[config.mk]
export PLATFORM = asap7
export DESIGN_NAME = fetch_unit_flat
export DESIGN_NICKNAME = d
export VERILOG_FILES = /design/src/rtl/fetch_unit_pkg.sv /design/src/rtl/fetch_unit_if.sv /design/src/rtl/fetch_buf.sv /design/src/rtl/fetch_unit.sv /design/src/flat_wrapper.sv
export SDC_FILE = /design/constraint.sdc
export NUM_CORES = 1
export LEC_CHECK = 0
export CAP_MARGIN = 10
export CELL_PAD_IN_SITES_DETAIL_PLACEMENT = 2
export CELL_PAD_IN_SITES_GLOBAL_PLACEMENT = 2
export CORE_UTILIZATION = 25
export CORNER = BC
export CTS_BUF_LIST = BUFx16f_ASAP7_75t_R
export CTS_CLUSTER_DIAMETER = 25
export DETAILED_ROUTE_END_ITERATION = 12
export DONT_BUFFER_PORTS = 1
export PLACE_DENSITY_LB_ADDON = 0.1
export SLEW_MARGIN = 10
export SYNTH_ARGS = -nofsm -noshare
export SYNTH_HDL_FRONTEND = slang
export SYNTH_HIERARCHICAL = 1
export SYNTH_MINIMUM_KEEP_SIZE = 0
export SYNTH_SLANG_ARGS = --single-unit
[constraint.sdc]
# times in ps, capacitances in fF
create_clock -name CLK -period 480 [get_ports CLK]
set_clock_uncertainty 10 [all_clocks]
set_input_delay 24 -clock CLK [delete_from_list [all_inputs] [get_ports CLK]]
set_output_delay 24 -clock CLK [all_outputs]
set_load 5 [all_outputs]
[src/rtl/fetch_unit_pkg.sv]
// Shared widths, reset default and entry layout for the fetch unit and its
// instruction buffer.
package fetch_unit_pkg;

  localparam int              XLEN             = 32;
  localparam logic [XLEN-1:0] RESET_PC_DEFAULT = 32'h0000_0000;
  localparam logic [XLEN-1:0] NOP_INSTR        = 32'h0000_0000;

  typedef struct packed {
    logic [XLEN-1:0] pc;
    logic [XLEN-1:0] instr;
  } fetch_entry_t;

  localparam fetch_entry_t EMPTY_ENTRY = '{pc: 32'h0000_0000, instr: NOP_INSTR};

  function automatic logic [XLEN-1:0] pc_step(input logic [XLEN-1:0] pc);
    return pc + 32'd4;
  endfunction

endpackage

[src/rtl/fetch_unit_if.sv]
// Instruction-memory, redirect and decode handshake bundle of the fetch unit.
interface fetch_unit_if;

  logic [fetch_unit_pkg::XLEN-1:0] IMEM_ADDR;
  logic [fetch_unit_pkg::XLEN-1:0] IMEM_DATA;
  logic                            REDIRECT;
  logic [fetch_unit_pkg::XLEN-1:0] REDIRECT_PC;
  logic                            ID_READY;
  logic                            IR_VALID;
  logic [fetch_unit_pkg::XLEN-1:0] IR;
  logic [fetch_unit_pkg::XLEN-1:0] IR_PC;

  modport master (
    output IMEM_ADDR, IR_VALID, IR, IR_PC,
    input  IMEM_DATA, REDIRECT, REDIRECT_PC, ID_READY
  );

  modport slave (
    input  IMEM_ADDR, IR_VALID, IR, IR_PC,
    output IMEM_DATA, REDIRECT, REDIRECT_PC, ID_READY
  );

endinterface

[src/rtl/fetch_buf.sv]
// DEPTH x 64-bit instruction FIFO; head entry and valid flag are registered so
// decode sees flop outputs only.
module fetch_buf
  import fetch_unit_pkg::*;
#(
  parameter  int DEPTH = 2,
  localparam int CNT_W = $clog2(DEPTH + 1),
  localparam int PTR_W = (DEPTH > 1) ? $clog2(DEPTH) : 1
) (
  input  logic             clk,
  input  logic             rst_n,
  input  logic             clear,
  input  logic             push,
  input  logic             pop,
  input  fetch_entry_t     din,
  output fetch_entry_t     dout,
  output logic             valid,
  output logic [CNT_W-1:0] count
);

  localparam logic [CNT_W-1:0] DEPTH_C = CNT_W'(DEPTH);
  localparam logic [PTR_W-1:0] LAST_C  = PTR_W'(DEPTH - 1);

  fetch_entry_t     mem_r [DEPTH];
  logic [PTR_W-1:0] wr_r, rd_r, wr_s, rd_s;
  logic [CNT_W-1:0] cnt_r, cnt_s;
  fetch_entry_t     head_r, head_s;
  logic             valid_r;
  logic             push_ok_s, pop_ok_s;

  function automatic logic [PTR_W-1:0] ptr_inc(input logic [PTR_W-1:0] p);
    return (p == LAST_C) ? {PTR_W{1'b0}} : p + {{(PTR_W-1){1'b0}}, 1'b1};
  endfunction

  assign pop_ok_s  = pop && (cnt_r != {CNT_W{1'b0}}) && !clear;
  assign push_ok_s = push && ((cnt_r < DEPTH_C) || pop_ok_s) && !clear;

  // Next pointers/count, and the entry that will sit at the head after the edge.
  always_comb begin
    wr_s   = wr_r;
    rd_s   = rd_r;
    cnt_s  = cnt_r;
    head_s = EMPTY_ENTRY;
    if (clear) begin
      wr_s  = {PTR_W{1'b0}};
      rd_s  = {PTR_W{1'b0}};
      cnt_s = {CNT_W{1'b0}};
    end else begin
      wr_s = push_ok_s ? ptr_inc(wr_r) : wr_r;
      rd_s = pop_ok_s ? ptr_inc(rd_r) : rd_r;
      case ({push_ok_s, pop_ok_s})
        2'b10:   cnt_s = cnt_r + {{(CNT_W-1){1'b0}}, 1'b1};
        2'b01:   cnt_s = cnt_r - {{(CNT_W-1){1'b0}}, 1'b1};
        default: cnt_s = cnt_r;
      endcase
    end
    // The new entry lands at the head only when nothing older survives the edge.
    if (cnt_s == {CNT_W{1'b0}}) begin
      head_s = EMPTY_ENTRY;
    end else if (push_ok_s && (wr_r == rd_s)) begin
      head_s = din;
    end else begin
      head_s = mem_r[rd_s];
    end
  end

  // Storage, pointers and registered head.
  always_ff @(posedge clk or negedge rst_n) begin
    if (!rst_n) begin
      for (int i = 0; i < DEPTH; i++) mem_r[i] <= EMPTY_ENTRY;
      wr_r    <= {PTR_W{1'b0}};
      rd_r    <= {PTR_W{1'b0}};
      cnt_r   <= {CNT_W{1'b0}};
      head_r  <= EMPTY_ENTRY;
      valid_r <= 1'b0;
    end else begin
      if (push_ok_s) begin
        mem_r[wr_r] <= din;
      end else begin
        mem_r[wr_r] <= mem_r[wr_r];
      end
      wr_r    <= wr_s;
      rd_r    <= rd_s;
      cnt_r   <= cnt_s;
      head_r  <= head_s;
      valid_r <= (cnt_s != {CNT_W{1'b0}});
    end
  end

  assign dout  = head_r;
  assign valid = valid_r;
  assign count = cnt_r;

endmodule

[src/rtl/fetch_unit.sv]
// Sequential instruction fetch with redirect and a small decoupling buffer
// toward decode.
module fetch_unit
  import fetch_unit_pkg::*;
#(
  parameter logic [XLEN-1:0] RESET_PC  = RESET_PC_DEFAULT,
  parameter int              BUF_DEPTH = 2
) (
  input  logic          CLK,
  input  logic          RST_X,
  fetch_unit_if.master  bus
);

  localparam int               CNT_W   = $clog2(BUF_DEPTH + 1);
  localparam logic [CNT_W-1:0] DEPTH_C = CNT_W'(BUF_DEPTH);

  logic [XLEN-1:0]  pc_r;
  logic [CNT_W-1:0] count_s;
  logic             valid_s;
  logic             pop_s, fetch_s;
  fetch_entry_t     push_entry_s, head_s;

  // A redirect flushes the buffer and blocks both push and pop for that edge.
  assign pop_s        = valid_s && bus.ID_READY && !bus.REDIRECT;
  assign fetch_s      = !bus.REDIRECT && ((count_s < DEPTH_C) || pop_s);
  assign push_entry_s = '{pc: pc_r, instr: bus.IMEM_DATA};

  // Program counter: redirect target, sequential step, or hold.
  always_ff @(posedge CLK or negedge RST_X) begin
    if (!RST_X) begin
      pc_r <= RESET_PC;
    end else if (bus.REDIRECT) begin
      pc_r <= {bus.REDIRECT_PC[XLEN-1:2], 2'b00};
    end else if (fetch_s) begin
      pc_r <= pc_step(pc_r);
    end else begin
      pc_r <= pc_r;
    end
  end

  fetch_buf #(
    .DEPTH (BUF_DEPTH)
  ) u_buf (
    .clk   (CLK),
    .rst_n (RST_X),
    .clear (bus.REDIRECT),
    .push  (fetch_s),
    .pop   (pop_s),
    .din   (push_entry_s),
    .dout  (head_s),
    .valid (valid_s),
    .count (count_s)
  );

  assign bus.IMEM_ADDR = pc_r;
  assign bus.IR_VALID  = valid_s;
  assign bus.IR        = head_s.instr;
  assign bus.IR_PC     = head_s.pc;

endmodule

[src/flat_wrapper.sv]
// flat-port wrapper written by rule: the top's interface ports become plain ports
module fetch_unit_flat import fetch_unit_pkg::*;
#(
  parameter logic [XLEN-1:0] RESET_PC  = RESET_PC_DEFAULT,
  parameter int              BUF_DEPTH = 2
)
  (CLK, RST_X, bus_IMEM_ADDR, bus_IR_VALID, bus_IR, bus_IR_PC, bus_IMEM_DATA, bus_REDIRECT, bus_REDIRECT_PC, bus_ID_READY);
  fetch_unit_if bus_i ();
  input  logic CLK;
  input  logic RST_X;
  output wire logic [$bits(bus_i.IMEM_ADDR)-1:0] bus_IMEM_ADDR;
  output wire logic [$bits(bus_i.IR_VALID)-1:0] bus_IR_VALID;
  output wire logic [$bits(bus_i.IR)-1:0] bus_IR;
  output wire logic [$bits(bus_i.IR_PC)-1:0] bus_IR_PC;
  input wire logic [$bits(bus_i.IMEM_DATA)-1:0] bus_IMEM_DATA;
  input wire logic [$bits(bus_i.REDIRECT)-1:0] bus_REDIRECT;
  input wire logic [$bits(bus_i.REDIRECT_PC)-1:0] bus_REDIRECT_PC;
  input wire logic [$bits(bus_i.ID_READY)-1:0] bus_ID_READY;
  assign bus_IMEM_ADDR = bus_i.IMEM_ADDR;
  assign bus_IR_VALID = bus_i.IR_VALID;
  assign bus_IR = bus_i.IR;
  assign bus_IR_PC = bus_i.IR_PC;
  assign bus_i.IMEM_DATA = bus_IMEM_DATA;
  assign bus_i.REDIRECT = bus_REDIRECT;
  assign bus_i.REDIRECT_PC = bus_REDIRECT_PC;
  assign bus_i.ID_READY = bus_ID_READY;
  fetch_unit #(.RESET_PC(RESET_PC), .BUF_DEPTH(BUF_DEPTH)) u_core (.CLK(CLK), .RST_X(RST_X), .bus(bus_i));
endmodule
# [Word level (Yosys, flattened, before mapping)]
# Cells that the tools add are included.
[classes] addsub=5 n_mul=0 div_mod_pow=0 order_cmp=4 eq_ne=3 shifts=0 muxes=23 bitwise=2 reduce_logical=17
[op_table] op="$mux W64" n=9
[op_table] op="$bwmux W128" n=2
[op_table] op="$mux W128" n=1
[op_table] op="$demux W64 S1" n=1
[op_table] op="$mux W32" n=2
[op_table] op="$add A32 B3 Y32 const B" n=1
[op_table] op="$logic_and A1 B1 Y1" n=9
[op_table] op="$reduce_bool A2 Y1" n=4
[op_table] op="$mux W1" n=6
[op_table] op="$ge A2 B2 Y1 const B" n=2
[op_table] op="$not A1 Y2" n=2
[op_table] op="$pmux W2 S2" n=1
[op_table] op="$add A1 B1 Y1 const B" n=2
[op_table] op="$add A2 B1 Y2 const B" n=1
[op_table] op="$eq A2 B1 Y1 const B" n=1
[op_table] op="$eq A2 B2 Y1 const B" n=1
[op_table] op="$logic_not A2 Y1" n=1
[op_table] op="$logic_or A1 B1 Y1" n=2
[op_table] op="$lt A2 B1 Y1 const B" n=1
[op_table] op="$lt A2 B2 Y1 const B" n=1
[op_table] op="$mux W2" n=1
[op_table] op="$sub A2 B1 Y2 const B" n=1
[op_table] op="$eq A1 B1 Y1" n=1
[op_table] op="$logic_not A1 Y1" n=1
[word_totals] ff_bits=229 latchBits=0 ram_bits=0 rom_bits=0 in_bits=68 n_memories=0

# [Logic depth before layout (Yosys ltp)]
# Gate-level depths: netlist (run 1).
[depth] ltp_word=12 mapped_depth=12

# [Cells and area by module]
# Netlist (run 1), hierarchy kept.
[by_module_without_submodules] module="fetch_buf" instances=1 cells_per_inst=881 area_per_inst_um2=141.178
[by_module_without_submodules] module="fetch_unit" instances=1 cells_per_inst=208 area_per_inst_um2=27.935

# [Worst setup path after synthesis (run 1)]
# Ideal clock, no wire load.
[synth_path] path_type="reg-to-reg" startpoint="reg u_core.u_buf.valid_r (netlist: u_core/u_buf/valid)" endpoint="reg u_core.u_buf.head_r (netlist bit u_core/u_buf/dout[14])" arrival_time_ps=279.1 required_time_ps=455.4 path_slack_ps=176.3 stages_incl_launch_ff=13 path_cell_list="DFFASRHQNx1 INVx1 NAND2x1 AND2x2 BUFx2 NOR2x1 INVx1 AND3x1 OA21x2 OA31x2 BUFx6f BUFx6f OA21x2"
[synth_lines] item="from (decl)" line_no="fetch_buf.sv:28" rtl="logic valid_r;"
[synth_lines] item="from (signal assigned)" line_no="fetch_buf.sv:86" rtl="valid_r <= (cnt_s != {CNT_W{1'b0}});"
[synth_lines] item="to (signal assigned)" line_no="fetch_buf.sv:85" rtl="head_r <= head_s;"
[synth_lines] item="to (decl)" line_no="fetch_buf.sv:27" rtl="fetch_entry_t head_r, head_s;"

# [Worst setup path in the final report (run 1)]
[layout_path] startpoint="reg u_core.u_buf.valid_r (netlist: u_core/u_buf/valid)" endpoint="reg u_core/u_buf/mem_r[31] (netlist bit)"
[layout_lines] item="$logic_and A1 B1 Y1 (2 in series)" line_no="fetch_unit.sv:24" rtl="assign pop_s = valid_s && bus.ID_READY && !bus.REDIRECT;"
[layout_lines] item="$logic_or A1 B1 Y1" line_no="fetch_unit.sv:25" rtl="assign fetch_s = !bus.REDIRECT && ((count_s < DEPTH_C) || pop_s);"
[layout_lines] item="$logic_and A1 B1 Y1" line_no="fetch_unit.sv:25"
[layout_lines] item="net u_core.fetch_s" line_no="fetch_unit.sv:20" rtl="logic pop_s, fetch_s;"
[layout_lines] item="$logic_and A1 B1 Y1 (2 in series)" line_no="fetch_buf.sv:36" rtl="assign push_ok_s = push && ((cnt_r < DEPTH_C) || pop_ok_s) && !clear;"
[layout_lines] item="$mux W128" line_no="fetch_buf.sv:77" rtl="if (push_ok_s) begin"
[layout_lines] item="to (signal, indexed assignment)" line_no="fetch_buf.sv:78" rtl="mem_r[wr_r] <= din;"
[layout_lines] item="to (signal, indexed assignment)" line_no="fetch_buf.sv:80" rtl="mem_r[wr_r] <= mem_r[wr_r];"
[layout_lines] item="to (decl)" line_no="fetch_buf.sv:24" rtl="fetch_entry_t mem_r [DEPTH];"
# The timed path passes the listed nets, and every way through them passes these cells.
# A chain may end at the register's enable or synchronous reset.

==> summary.md, run 1 <==
| Metric | Value |
|---|---|
| Fillcell total | `3732` |
| Largest net degree at the start of global routing | `228` |
| DIE HEIGHT | `28.0 um` |
| Largest stage delay, worst path | `45 ps` |
| Slew @ Worst Pin | `181 ps` |
| N_diodes | `0` |
| Synth area leader | `DFFASRHQNx1` |
| Initial Util | `25.1%` |
| First-pass GRT wire length | `6830 um` |
| Die width | `28.0 um` |
| Post-synthesis cell area | `169 um2` |
| M3 wire length | `2200 um` |
| CTS tree | `done` |
| PortBufs | `0` |
| Detailed placement HPWL | `2540 um` |
| Initial DRT Pass Iterations | `4` |
| WHS Path Cells | `5` |
| Post-DRT Antenna Nets | `0` |
| Worst Hold Class | `in -> reg` |
| FMAX | `2570 MHz` |
| Worst Hold End | `u_core/bus.IMEM_ADDR[13]` |
| Core ar. | `673 um2` |
| Power Density | `13100 nW/um2` |
| Die area | `784 um2` |
| RePlAce Congestion | `0.518` |
| 1st-iter DRT viols | `193` |
| Final nets | `1634` |
| Cell with the most instances after synthesis | `DFFASRHQNx1` |
| Path depth of the worst reg2reg path | `12` |
| # DRC | `0` |
| Arr. time, crit path | `420 ps` |
| Worst R2R End | `u_core/u_buf/mem_r[31]` |
| Ys flop type | `DFFASRHQNx1` |
| Clk pin slew, worst setup/hold paths | `12 ps` |
| CP max FO | `63` |
| Vias post-DR | `11500` |
| Hold_ws | `4.88 ps` |
| Vias in the first global route | `11800` |
| Count of pins over their slew limit | `0` |
| Root buffer cell | `BUFx16f` |
| Fin. Hold Viols | `0` |
| Slew HR | `43.5%` |
| Distinct cells, synth | `33` |
| RSZ-0062 raised after global routing | `false` |
| Total GRT Usage | `6.83%` |
| R2R Setup Slk | `91 ps` |
| M2 wire length | `1930 um` |
| Post CTS Setup Buffer Count | `0` |
| Area contributors post-synth | `DFFASRHQNx1, OA21x2, AO21x1` |
| Crit path kind | `reg -> reg` |
| Vias per cell | `6.33` |
| Worst skew pair latency | `57 ps` |
| Bufs and invs on worst path | `4` |
| Worst flop-to-flop path startpoint | `u_core/u_buf/valid` |
| Synth Register Bits | `227` |
| Clk sinks | `227` |
| CP Cell Sequence | `INVx1 > NAND2x1 > AND2x2 > NOR2x1 > BUFx2 > OAI21x1 > NOR2x1 > AND2x4 > BUFx6f > NOR2x1 > AO21x1 > BUFx2` |
| Worst vdd ir | `4630 uV` |
| Post-synth top cells | `DFFASRHQNx1, AO21x1, OA21x2, NOR2x1, INVx1` |
| GRT overflow | `0` |
| Status | `completed` |
| CP most frequent cell | `NOR2x1` |
| Synth-to-Final Area Change | `23.1%` |
| Static leakage | `0.0968 uW` |
| Cell Count Post-Placement | `1497` |
| Sequential share of the synthesized area | `50.9%` |
| Slowest cell on the critical path | `AND2x4` |
| Setup violators final | `0` |
| Share of cells above drive strength 1 | `38.2%` |
| Setup TNS | `0 ps` |
| M4 Wirelength | `266 um` |
| CP top delay family | `simple AND/OR/NAND/NOR gates` |
| FFs w/ async S/R, synth | `100%` |
| Gate Count Post-Synth | `1089` |
| Proportion of netlist area held by the largest area contributor | `50.9%` |
| Clock Path Buffers | `3` |
| Fin crit period | `389 ps` |
| Avg Cell Area, Syn | `0.155 um2` |
| Yosys warns | `34` |
| Min-delay src | `bus_REDIRECT_PC[13]` |
| Boundary Pins | `165` |
| H-tree levels | `1` |
| Nature of the critical path endpoint | `register` |
| Total CTS buffers | `16` |
| Area of the multi-input gates | `69.6 um2` |
| Cell Count, Final, Fillers Out | `1817` |
| Row count | `96` |
| Routed WL per cell | `2.48 um` |
| Routed WL | `4500 um` |
| Reg area | `86.1 um2` |
| MaxCap Viol Count | `0` |
| Final period util | `81.1%` |
| WP data required | `510 ps` |
| Crit path launch type | `register` |
[worst max-delay path by stage]
stage | start | end | slack (ps) | cells past startpoint
final | u_core/u_buf/valid | u_core/u_buf/mem_r[31] | 91 | 12
after global routing | u_core/u_buf/valid | u_core/u_buf/mem_r[31] | 72 | 12
after CTS | u_core/u_buf/valid | u_core/u_buf/mem_r[31] | 93 | 12
after detailed placement | u_core/u_buf/valid | u_core/u_buf/dout[41] | 100 | 10
after global placement | u_core/u_buf/valid | u_core/u_buf/dout[39] | 102 | 10
after floorplan | u_core/u_buf/valid | u_core/u_buf/dout[14] | 176 | 12
[power breakdown]
part / switching [uW] / internal (uW) / leakage (uW)
sequential: 178 / 972 / 0.0253
combinational: 465 / 501 / 0.0655
clock: 287 / 331 / 0.00596
[layer usage]
layer	up-vias	global-route usage [%]	share of wire, %
M1	4316	-	-
M4	92	2.06	5.9
M5	0	0.984	2.2
M6	0	0	0
M7	-	0	0
M2	6759	15.7	43
M3	331	14.4	49
[registers in the layout (all words and copies together) (netlist names)]
register              cells
u_core/bus.IMEM_ADDR     30
u_core/u_buf/mem_r      128
u_core/u_buf/valid        1
u_core/u_buf/rd_r         1
u_core/u_buf/dout        64
u_core/u_buf/count        2
u_core/u_buf/wr_r         1
[stage by stage]
step | cell area [um2] | worst slack [ps] | total power, uW | utilization (%)
after floorplan | 179 | 176 | 1900 | -
after global placement | 180 | 102 | 1960 | 26.7
after detailed placement | 180 | 99.9 | 1960 | 26.7
after CTS | 207 | 93.0 | 2760 | 30.8
after global routing | 208 | 72.1 | 2840 | 30.9
final | 208 | 90.6 | 2730 | 30.9
[cell families after synthesis]
logic type | synth area share, %
compound gates | 24.9
simple gates | 14.3
flops | 50.9
buf+inv | 7.97
xor+xnor | 1.81
other cells | 0.0776
[worst reg2reg max path, stage delays in order (launching register included)]
cell and delay, ps:
DFFASRHQNx1 39, INVx1 21, NAND2x1 37, AND2x2 44, NOR2x1 24, BUFx2 21, OAI21x1 10, NOR2x1 21
AND2x4 45, BUFx6f 61, NOR2x1 14, AO21x1 13, BUFx2 13
[cells in the final DEF, fill, tap and decap left out, types with 3 or more instances in the layout]
cell type,count
OAI21x1,12
INVx1,106
DFFASRHQNx1,227
NOR2x1,130
OA21x2,137
AND3x1,8
AOI211x1,67
BUFx6f,9
TIELOx1,8
TIEHIx1,227
BUFx16f,20
BUFx3,8
OR3x1,11
INVx2,8
XNOR2x2,18
AO21x1,156
OR2x2,8
OA211x2,3
OR4x1,16
BUFx2,288
AND2x2,90
[what timing repair did]
| item | in CTS | in global routing |
|---|---|---|
| hold endpoints to repair | 358 | 9 |
| setup endpoints to repair | 0 | 0 |
| hold buffers | 288 | 1 |
[layout make-up]
class	instances	share of cell area (%)
Sequential cell	227	41.4
Multi-Input combinational cell	672	33.5
Timing Repair Buffer	309	11.6
Tie cell	235	4.94
Tap cell	241	3.38
Clock buffer	17	2.62
Inverter	105	2.23
Clock inverter	11	0.413
No activity file was read; power rests on OpenSTA's default activity.
==> inputs of run 2 (changes only) <==
==> constraint.sdc (replaced) <==
# times in ps, capacitances in fF
create_clock -name CLK -period 370 [get_ports CLK]
set_clock_uncertainty 10 [all_clocks]
set_input_delay 18.5 -clock CLK [delete_from_list [all_inputs] [get_ports CLK]]
set_output_delay 18.5 -clock CLK [all_outputs]
set_load 5 [all_outputs]
==> run 2 against run 1 <==
Combinational power rose by 31%. Wire length grew 1.0%. Largest power group unchanged. Critical endpoint is now u_core/u_buf/mem_r[64]. Largest cell class unchanged. Final cell count is 2.7% higher.
==> summary.md, run 2 (synthesized netlist as in run 1, its figures left out) <==
| Metric | Value |
|---|---|
| Crit path kind | `reg -> reg (unchanged)` |
| Final period util | `90.8% (was 81.1%)` |
| R2R Setup Slk | `34 ps (was 91 ps)` |
| Static leakage | `0.0995 uW (was 0.0968 uW)` |
| Post-DRT Antenna Nets | `0 (unchanged)` |
| Total GRT Usage | `6.89% (was 6.83%)` |
| Clk pin slew, worst setup/hold paths | `13 ps (was 12 ps)` |
| Clk pwr share | `22.4% (was 22.6%)` |
| Path depth of the worst reg2reg path | `11 (was 12)` |
| Crit path launch type | `register (unchanged)` |
| Die width | `28.0 um (unchanged)` |
| MaxCap Viol Count | `0 (unchanged)` |
| Busiest grt layer | `M2 (unchanged)` |
| Fin crit period | `336 ps (was 389 ps)` |
| CP max FO | `33 (was 63)` |
| Count of pins over their slew limit | `0 (unchanged)` |
| M2 Resource Use GR | `16.1% (was 15.7%)` |
| N_diodes | `0 (unchanged)` |
| Initial Util | `25.1% (unchanged)` |
| M4 Usage GRT | `1.71% (was 2.06%)` |
| WHS Path Cells | `5 (unchanged)` |
| # DRC | `0 (unchanged)` |
| Final nets | `1683 (was 1634)` |
| Most frequent cells in the layout | `BUFx2, DFFASRHQNx1, TIEHIx1 (unchanged)` |
| First-pass GRT wire length | `6900 um (was 6830 um)` |
| H-tree levels | `1 (unchanged)` |
| Fin. Hold Viols | `0 (unchanged)` |
| 1st-iter DRT viols | `221 (was 193)` |
| Vias post-DR | `11800 (was 11500)` |
| CTS tree | `done (unchanged)` |
| Max FFs per register | `128 (unchanged)` |
| Slowest cell on the critical path | `DFFASRHQNx1 (was AND2x4)` |
| Root buffer cell | `BUFx16f (unchanged)` |
| Die area | `784 um2 (unchanged)` |
| Routed WL per cell | `2.44 um (was 2.48 um)` |
| Status | `completed (unchanged)` |
| Setup TNS | `0 ps (unchanged)` |
| Vias per cell | `6.33 (about the same)` |
| Pint | `2350 uW (was 1800 uW)` |
| Grt M3 use | `14.4% (about the same)` |
| Slew @ Worst Pin | `191 ps (was 181 ps)` |
| CP Cell Sequence | `INVx1 > NAND2x1 > AND2x2 > NOR2x1 > OAI21x1 > NOR2x1 > AND2x4 > BUFx6f > NOR2x1 > AO21x1 > BUFx2 (was INVx1 > NAND2x1 > AND2x2 > NOR2x1 > BUFx2 > OAI21x1 > NOR2x1 > AND2x4 > BUFx6f > NOR2x1 > AO21x1 > BUFx2)` |
| Flop pwr share | `42.0% (was 42.1%)` |
| Worst flop-to-flop path startpoint | `u_core/u_buf/valid (unchanged)` |
| Row count | `96 (unchanged)` |
| Clock Path Buffers | `3 (unchanged)` |
| Worst Hold Class | `in -> reg (unchanged)` |
| Worst vdd ir | `4200 uV (was 4630 uV)` |
| CP most frequent cell | `NOR2x1 (unchanged)` |
| Pre-CTS setup slack | `42.7 ps (was 99.9 ps)` |
| Min-delay src | `bus_IMEM_DATA[14] (was bus_REDIRECT_PC[13])` |
| Arr. time, crit path | `366 ps (was 420 ps)` |
| Nature of the critical path endpoint | `register (unchanged)` |
| Worst R2R End | `u_core/u_buf/mem_r[64] (was u_core/u_buf/mem_r[31])` |
| Worst Hold End | `u_core/u_buf/mem_r[78] (was u_core/bus.IMEM_ADDR[13])` |
| Synth-to-Final Area Change | `25.2% (was 23.1%)` |
| Net switching power | `1210 uW (was 930 uW)` |
| DIE HEIGHT | `28.0 um (unchanged)` |
| PortBufs | `0 (unchanged)` |
| Worst skew pair latency | `57 ps (about the same)` |
| RePlAce Congestion | `0.513 (was 0.518)` |
| Largest Register | `u_core/u_buf/mem_r (unchanged)` |
| Vias in the first global route | `11900 (was 11800)` |
| Switching share of power | `34.1% (was 34.0%)` |
| Detailed placement HPWL | `2640 um (was 2540 um)` |
| Share of cells above drive strength 1 | `39.9% (was 38.2%)` |
| Setup violators final | `0 (unchanged)` |
| Boundary Pins | `165 (unchanged)` |
| Routed WL | `4550 um (was 4500 um)` |
| FMAX | `2980 MHz (was 2570 MHz)` |
| Initial DRT Pass Iterations | `4 (unchanged)` |
| Power Density | `16800 nW/um2 (was 13100 nW/um2)` |
| Core ar. | `673 um2 (unchanged)` |
| Total CTS buffers | `16 (unchanged)` |
| Fin worst setup slack | `34.1 ps (was 90.6 ps)` |
| WP data required | `400 ps (was 510 ps)` |
| Comb pwr share | `35.6% (was 35.3%)` |
| Largest stage delay, worst path | `40 ps (was 45 ps)` |
| Slew HR | `40.3% (was 43.5%)` |
| Clk sinks | `227 (unchanged)` |
| Commonest non-fill, non-tap cell in the layout | `BUFx2 (unchanged)` |
| GRT overflow | `0 (unchanged)` |
| Post CTS Setup Buffer Count | `0 (unchanged)` |
| RSZ-0062 raised after global routing | `false (unchanged)` |
| Largest net degree at the start of global routing | `224 (was 228)` |
## run 2: cell types whose count changed in the layout (fill, tap and decap cells not counted), sizes merged
cell and change:
INV +1, CKINVDC -1, BUF +49
## run 2: what timing repair did
action	CTS	global route
hold buffers	308	20
setup endpoints to repair	0	0
hold endpoints to repair	358	55
## run 2: layout make-up
cell class | count | area, um2
Inverter | 105 | 4.64
Tie cell | 235 | 10.3
Multi-Input combinational cell | 672 | 69.6
Clock inverter | 11 | 0.656
Fill cell | 3675 | 462
Tap cell | 241 | 7.03
Timing Repair Buffer | 358 | 28.0
Sequential cell | 227 | 86.1
Clock buffer | 17 | 5.45
## run 2: routing by layer
metal	wire, um	part of all wire [%]
M5	118	2.6
M4	252	5.5
M3	2220	49
M7	0	0
M6	0	0
M2	1960	43
## run 2: critical path: cells and delay by family, from the launching register on
| kind | cells | cell delay [ps] |
|---|---|---|
| flip-flops | 1 | 40 |
| AO/OA/AOI/OAI | 2 | 31 |
| buffers and inverters | 3 | 70 |
| AND/OR/NAND/NOR | 6 | 143 |
## run 2: worst max-delay path by stage
| stage | start | to | depth (start not counted) |
|---|---|---|---|
| 6_report | u_core/u_buf/valid | u_core/u_buf/mem_r[64] | 11 |
| 5_1_grt | u_core/u_buf/valid | u_core/u_buf/dout[56] | 10 |
| 4_1_cts | u_core/u_buf/valid | u_core/u_buf/dout[56] | 10 |
| 3_5_place_dp | u_core/u_buf/valid | u_core/u_buf/dout[56] | 10 |
| 3_3_place_gp | u_core/u_buf/valid | u_core/u_buf/dout[56] | 10 |
| 2_1_floorplan | u_core/u_buf/valid | u_core/u_buf/dout[14] | 12 |
## run 2: power groups by stage
stage | logic, uW | clock network (uW) | registers, uW
after CTS | 1270 | 821 | 1500
final | 1270 | 799 | 1500
after global placement | 1030 | 0 | 1510
after detailed placement | 1040 | 0 | 1520
after global routing | 1340 | 846 | 1520
after floorplan | 980 | 0 | 1480
## run 2: through the flow
stage	std cells	power (uW)	util, %	cell area, um2	hold slack [ps]
6_report	1866	3560	31.4	212	6.03
2_1_floorplan	1321	2460	-	179	-8.40
4_1_cts	1844	3590	31.1	210	-9.26
3_3_place_gp	1508	2550	26.9	181	5.98
3_5_place_dp	1508	2560	26.9	181	3.54
5_1_grt	1866	3700	31.4	212	3.13
==> inputs of run 3 (changes only) <==
--- a/config.mk
+++ b/config.mk
@@ -5,6 +5,7 @@
 export SDC_FILE = /design/constraint.sdc
 export NUM_CORES = 1
 export LEC_CHECK = 0
+export ABC_AREA = 1
 export CAP_MARGIN = 10
 export CELL_PAD_IN_SITES_DETAIL_PLACEMENT = 2
 export CELL_PAD_IN_SITES_GLOBAL_PLACEMENT = 2
==> run 3 against run 2 <==
Clock-buffer cell count stayed put. First-iteration DRC count is 20% lower. Synthesized cell count rose by 27%.
==> summary.md, run 3 <==
| Metric | Value |
|---|---|
| WP data required | `411 ps (was 400 ps)` |
| Fin worst setup slack | `31.5 ps (was 34.1 ps)` |
| Synth area leader | `DFFASRHQNx1 (unchanged)` |
| Die width | `29.6 um (was 28.0 um)` |
| Area contributors post-synth | `DFFASRHQNx1, NAND2x1, AO21x1 (was DFFASRHQNx1, OA21x2, AO21x1)` |
| FMAX | `2950 MHz (was 2980 MHz)` |
| H-tree levels | `1 (unchanged)` |
| Synth Register Bits | `227 (unchanged)` |
| Largest net degree at the start of global routing | `228 (was 224)` |
| Setup TNS | `0 ps (unchanged)` |
| Clock Path Buffers | `3 (unchanged)` |
| Row count | `101 (was 96)` |
| RePlAce Congestion | `0.520 (was 0.513)` |
| Max layer used | `M5 (unchanged)` |
| M3 wire length | `2710 um (was 2220 um)` |
| Cell with the most instances after synthesis | `NAND2x1 (was DFFASRHQNx1)` |
| Pint | `2710 uW (was 2350 uW)` |
| Pre-CTS setup slack | `34.2 ps (was 42.7 ps)` |
| Slowest cell on the critical path | `DFFASRHQNx1 (unchanged)` |
| FFs w/ async S/R, synth | `100% (unchanged)` |
| Cell Count, Final, Fillers Out | `2213 (was 1866)` |
| Distinct cells, synth | `34 (was 33)` |
| Detailed placement HPWL | `3320 um (was 2640 um)` |
| Slew @ Worst Pin | `206 ps (was 191 ps)` |
| Worst R2R End | `u_core/u_buf/dout[5] (was u_core/u_buf/mem_r[64])` |
| Initial DRT Pass Iterations | `4 (unchanged)` |
| # DRC | `0 (unchanged)` |
| Critical Path Sink | `u_core/u_buf/dout[5] (was u_core/u_buf/mem_r[64])` |
| CTS tree | `done (unchanged)` |
| Post-DRT Antenna Nets | `0 (unchanged)` |
| Vias per cell | `6.24 (was 6.33)` |
| Core Util, Final | `31.6% (was 31.4%)` |
| M2 wire length | `2420 um (was 1960 um)` |
| CP Cell Sequence | `INVx1 > INVx1 > AOI21x1 > NOR2x1 > INVx1 > NOR2x1 > NAND2x1 > AOI21x1 > BUFx6f > NAND2x1 > BUFx2 > AOI21x1 > BUFx2 (was INVx1 > NAND2x1 > AND2x2 > NOR2x1 > OAI21x1 > NOR2x1 > AND2x4 > BUFx6f > NOR2x1 > AO21x1 > BUFx2)` |
| Clk pwr share | `17.1% (was 22.4%)` |
| 1st-iter DRT viols | `176 (was 221)` |
| Proportion of netlist area held by the largest area contributor | `45.3% (was 50.9%)` |
| Net switching power | `2010 uW (was 1210 uW)` |
| Cell Count Post-Placement | `1815 (was 1508)` |
| Flop pwr share | `34.0% (was 42.0%)` |
| Clk pin slew, worst setup/hold paths | `12 ps (was 13 ps)` |
| Max FFs per register | `128 (unchanged)` |
| Total GRT Usage | `7.67% (was 6.89%)` |
| N_diodes | `0 (unchanged)` |
| Routed WL | `5550 um (was 4550 um)` |
| Final nets | `2018 (was 1683)` |
| Share of cells above drive strength 1 | `27.2% (was 39.9%)` |
| Slew HR | `35.7% (was 40.3%)` |
| RSZ-0062 raised after global routing | `false (unchanged)` |
| Fin. Hold Viols | `0 (unchanged)` |
| Root buffer cell | `BUFx16f (unchanged)` |
| Power Density | `19900 nW/um2 (was 16800 nW/um2)` |
| Largest Register | `u_core/u_buf/mem_r (unchanged)` |
| Static leakage | `0.116 uW (was 0.0995 uW)` |
| Status | `completed (unchanged)` |
| Boundary Pins | `165 (unchanged)` |
| Worst flop-to-flop path startpoint | `u_core/u_buf/count[1] (was u_core/u_buf/valid)` |
| Nature of the critical path endpoint | `register (unchanged)` |
| Post-synth top cells | `NAND2x1, DFFASRHQNx1, AO21x1, INVx1, NOR2x1 (was DFFASRHQNx1, AO21x1, OA21x2, NOR2x1, INVx1)` |
| Worst Hold Class | `in -> async (was in -> reg)` |
| Switching share of power | `42.6% (was 34.1%)` |
| Gate Count Post-Synth | `1386 (was 1089)` |
| Die area | `874 um2 (was 784 um2)` |
| Crit path launch type | `register (unchanged)` |
| Largest stage delay, worst path | `47 ps (was 40 ps)` |
| Ys flop type | `DFFASRHQNx1 (unchanged)` |
| Final period util | `91.5% (was 90.8%)` |
| R2R Setup Slk | `31 ps (was 34 ps)` |
| Worst vdd ir | `4940 uV (was 4200 uV)` |
| Count of pins over their slew limit | `0 (unchanged)` |
| CP startpoint | `u_core/u_buf/count[1] (was u_core/u_buf/valid)` |
| Hold_ws | `3.42 ps (was 6.03 ps)` |
| GRT overflow | `0 (unchanged)` |
| Fin crit period | `339 ps (was 336 ps)` |
| Avg Cell Area, Syn | `0.137 um2 (was 0.155 um2)` |
| DIE HEIGHT | `29.6 um (was 28.0 um)` |
| Commonest non-fill, non-tap cell in the layout | `BUFx2 (unchanged)` |
| Core ar. | `751 um2 (was 673 um2)` |
| CP max FO | `35 (was 33)` |
| Post-synthesis cell area | `190 um2 (was 169 um2)` |
| M4 Wirelength | `327 um (was 252 um)` |
| Synth-to-Final Area Change | `24.9% (was 25.2%)` |
| Total CTS buffers | `16 (unchanged)` |
| Initial Util | `25.3% (was 25.1%)` |
| Clk sinks | `227 (unchanged)` |
| Vias in the first global route | `14100 (was 11900)` |
| PortBufs | `0 (unchanged)` |
| Path depth of the worst reg2reg path | `13 (was 11)` |
| Most frequent cells in the layout | `BUFx2, NAND2x1, DFFASRHQNx1, TIEHIx1, AO21x1 (was BUFx2, DFFASRHQNx1, TIEHIx1)` |
| Setup violators final | `0 (unchanged)` |
| Routed WL per cell | `2.51 um (was 2.44 um)` |
| First-pass GRT wire length | `8310 um (was 6900 um)` |
| Worst skew pair latency | `58 ps (was 57 ps)` |
| Sequential share of the synthesized area | `45.3% (was 50.9%)` |
| Crit path kind | `reg -> reg (unchanged)` |
| Yosys warns | `34 (unchanged)` |
| Arr. time, crit path | `380 ps (was 366 ps)` |
| Comb pwr share | `49.0% (was 35.6%)` |
| Vias post-DR | `13800 (was 11800)` |
| MaxCap Viol Count | `0 (unchanged)` |
## run 3: cell count changes after synthesis, moves of 27 or more
| cell | delta |
|---|---|
| AND2x2 | -82 |
| AND3x1 | +64 |
| AO21x1 | +51 |
| AOI211x1 | -67 |
| AOI21x1 | +77 |
| BUFx2 | +41 |
| BUFx6f | -27 |
| INVx1 | +76 |
| NAND2x1 | +251 |
| NAND2x2 | +62 |
| OA21x2 | -131 |
## run 3: power groups by stage
stage          clock (uW)  sequential, uW  combinational [uW]
2_1_floorplan           0            1600                1840
3_3_place_gp            0            1630                2050
3_5_place_dp            0            1630                2060
4_1_cts               825            1610                2320
5_1_grt               854            1620                2450
6_report              805            1600                2310
## run 3: worst max-delay path: cells and delay by family (launching register included)
kind | cells | cell delay, ps
compound gates | 3 | 50
buf+inv | 6 | 102
flops | 1 | 47
simple gates | 4 | 82
## run 3: cells by family after synthesis
kind of cell / after synthesis / synth area share (%)
buf+inv: 267 / 8.42
flops: 227 / 45.3
simple gates: 538 / 27.4
compound gates: 339 / 17.8
xor+xnor: 12 / 1.02
other cells: 3 / 0.0691
## run 3: worst min path at each step
stage,end,from,slack (ps),cells past startpoint
6_report,u_core/u_buf/mem_r[70],RST_X,3,5
5_1_grt,u_core/u_buf/mem_r[70],RST_X,1,5
4_1_cts,u_core/bus.IMEM_ADDR[22],bus_REDIRECT_PC[22],0.5,7
3_5_place_dp,u_core/u_buf/dout[6],RST_X,6,0
3_3_place_gp,u_core/u_buf/dout[6],RST_X,7,0
2_1_floorplan,u_core/bus.IMEM_ADDR[10],RST_X,-8,0
## run 3: per-layer routing
layer | GRT usage [%] | up-vias
M7 | 0 | -
M6 | 0 | 0
M5 | 0.975 | 0
M4 | 2.00 | 99
M3 | 16.3 | 390
M2 | 17.9 | 8084
M1 | - | 5233
## run 3: final cells by class
class	count	area, um2
Inverter	181	8.03
Sequential cell	227	86.1
Tie cell	235	10.3
Clock inverter	11	0.627
Fill cell	4337	514
Clock buffer	17	5.45
Timing Repair Buffer	400	31.3
Tap cell	253	7.38
Multi-Input combinational cell	889	88.2
## run 3: per-stage QoR
| stage | cell area, um2 | power [uW] |
|---|---|---|
| 4_1_cts | 236 | 4760 |
| 5_1_grt | 237 | 4930 |
| 2_1_floorplan | 200 | 3440 |
| 3_3_place_gp | 203 | 3670 |
| 3_5_place_dp | 203 | 3690 |
| 6_report | 237 | 4720 |
## run 3: repair_timing
action,4_1_cts,5_1_grt
hold buffers,363,2
setup endpoints to repair,0,2
endpoints found under the hold margin,364,37
setup buffers,0,2
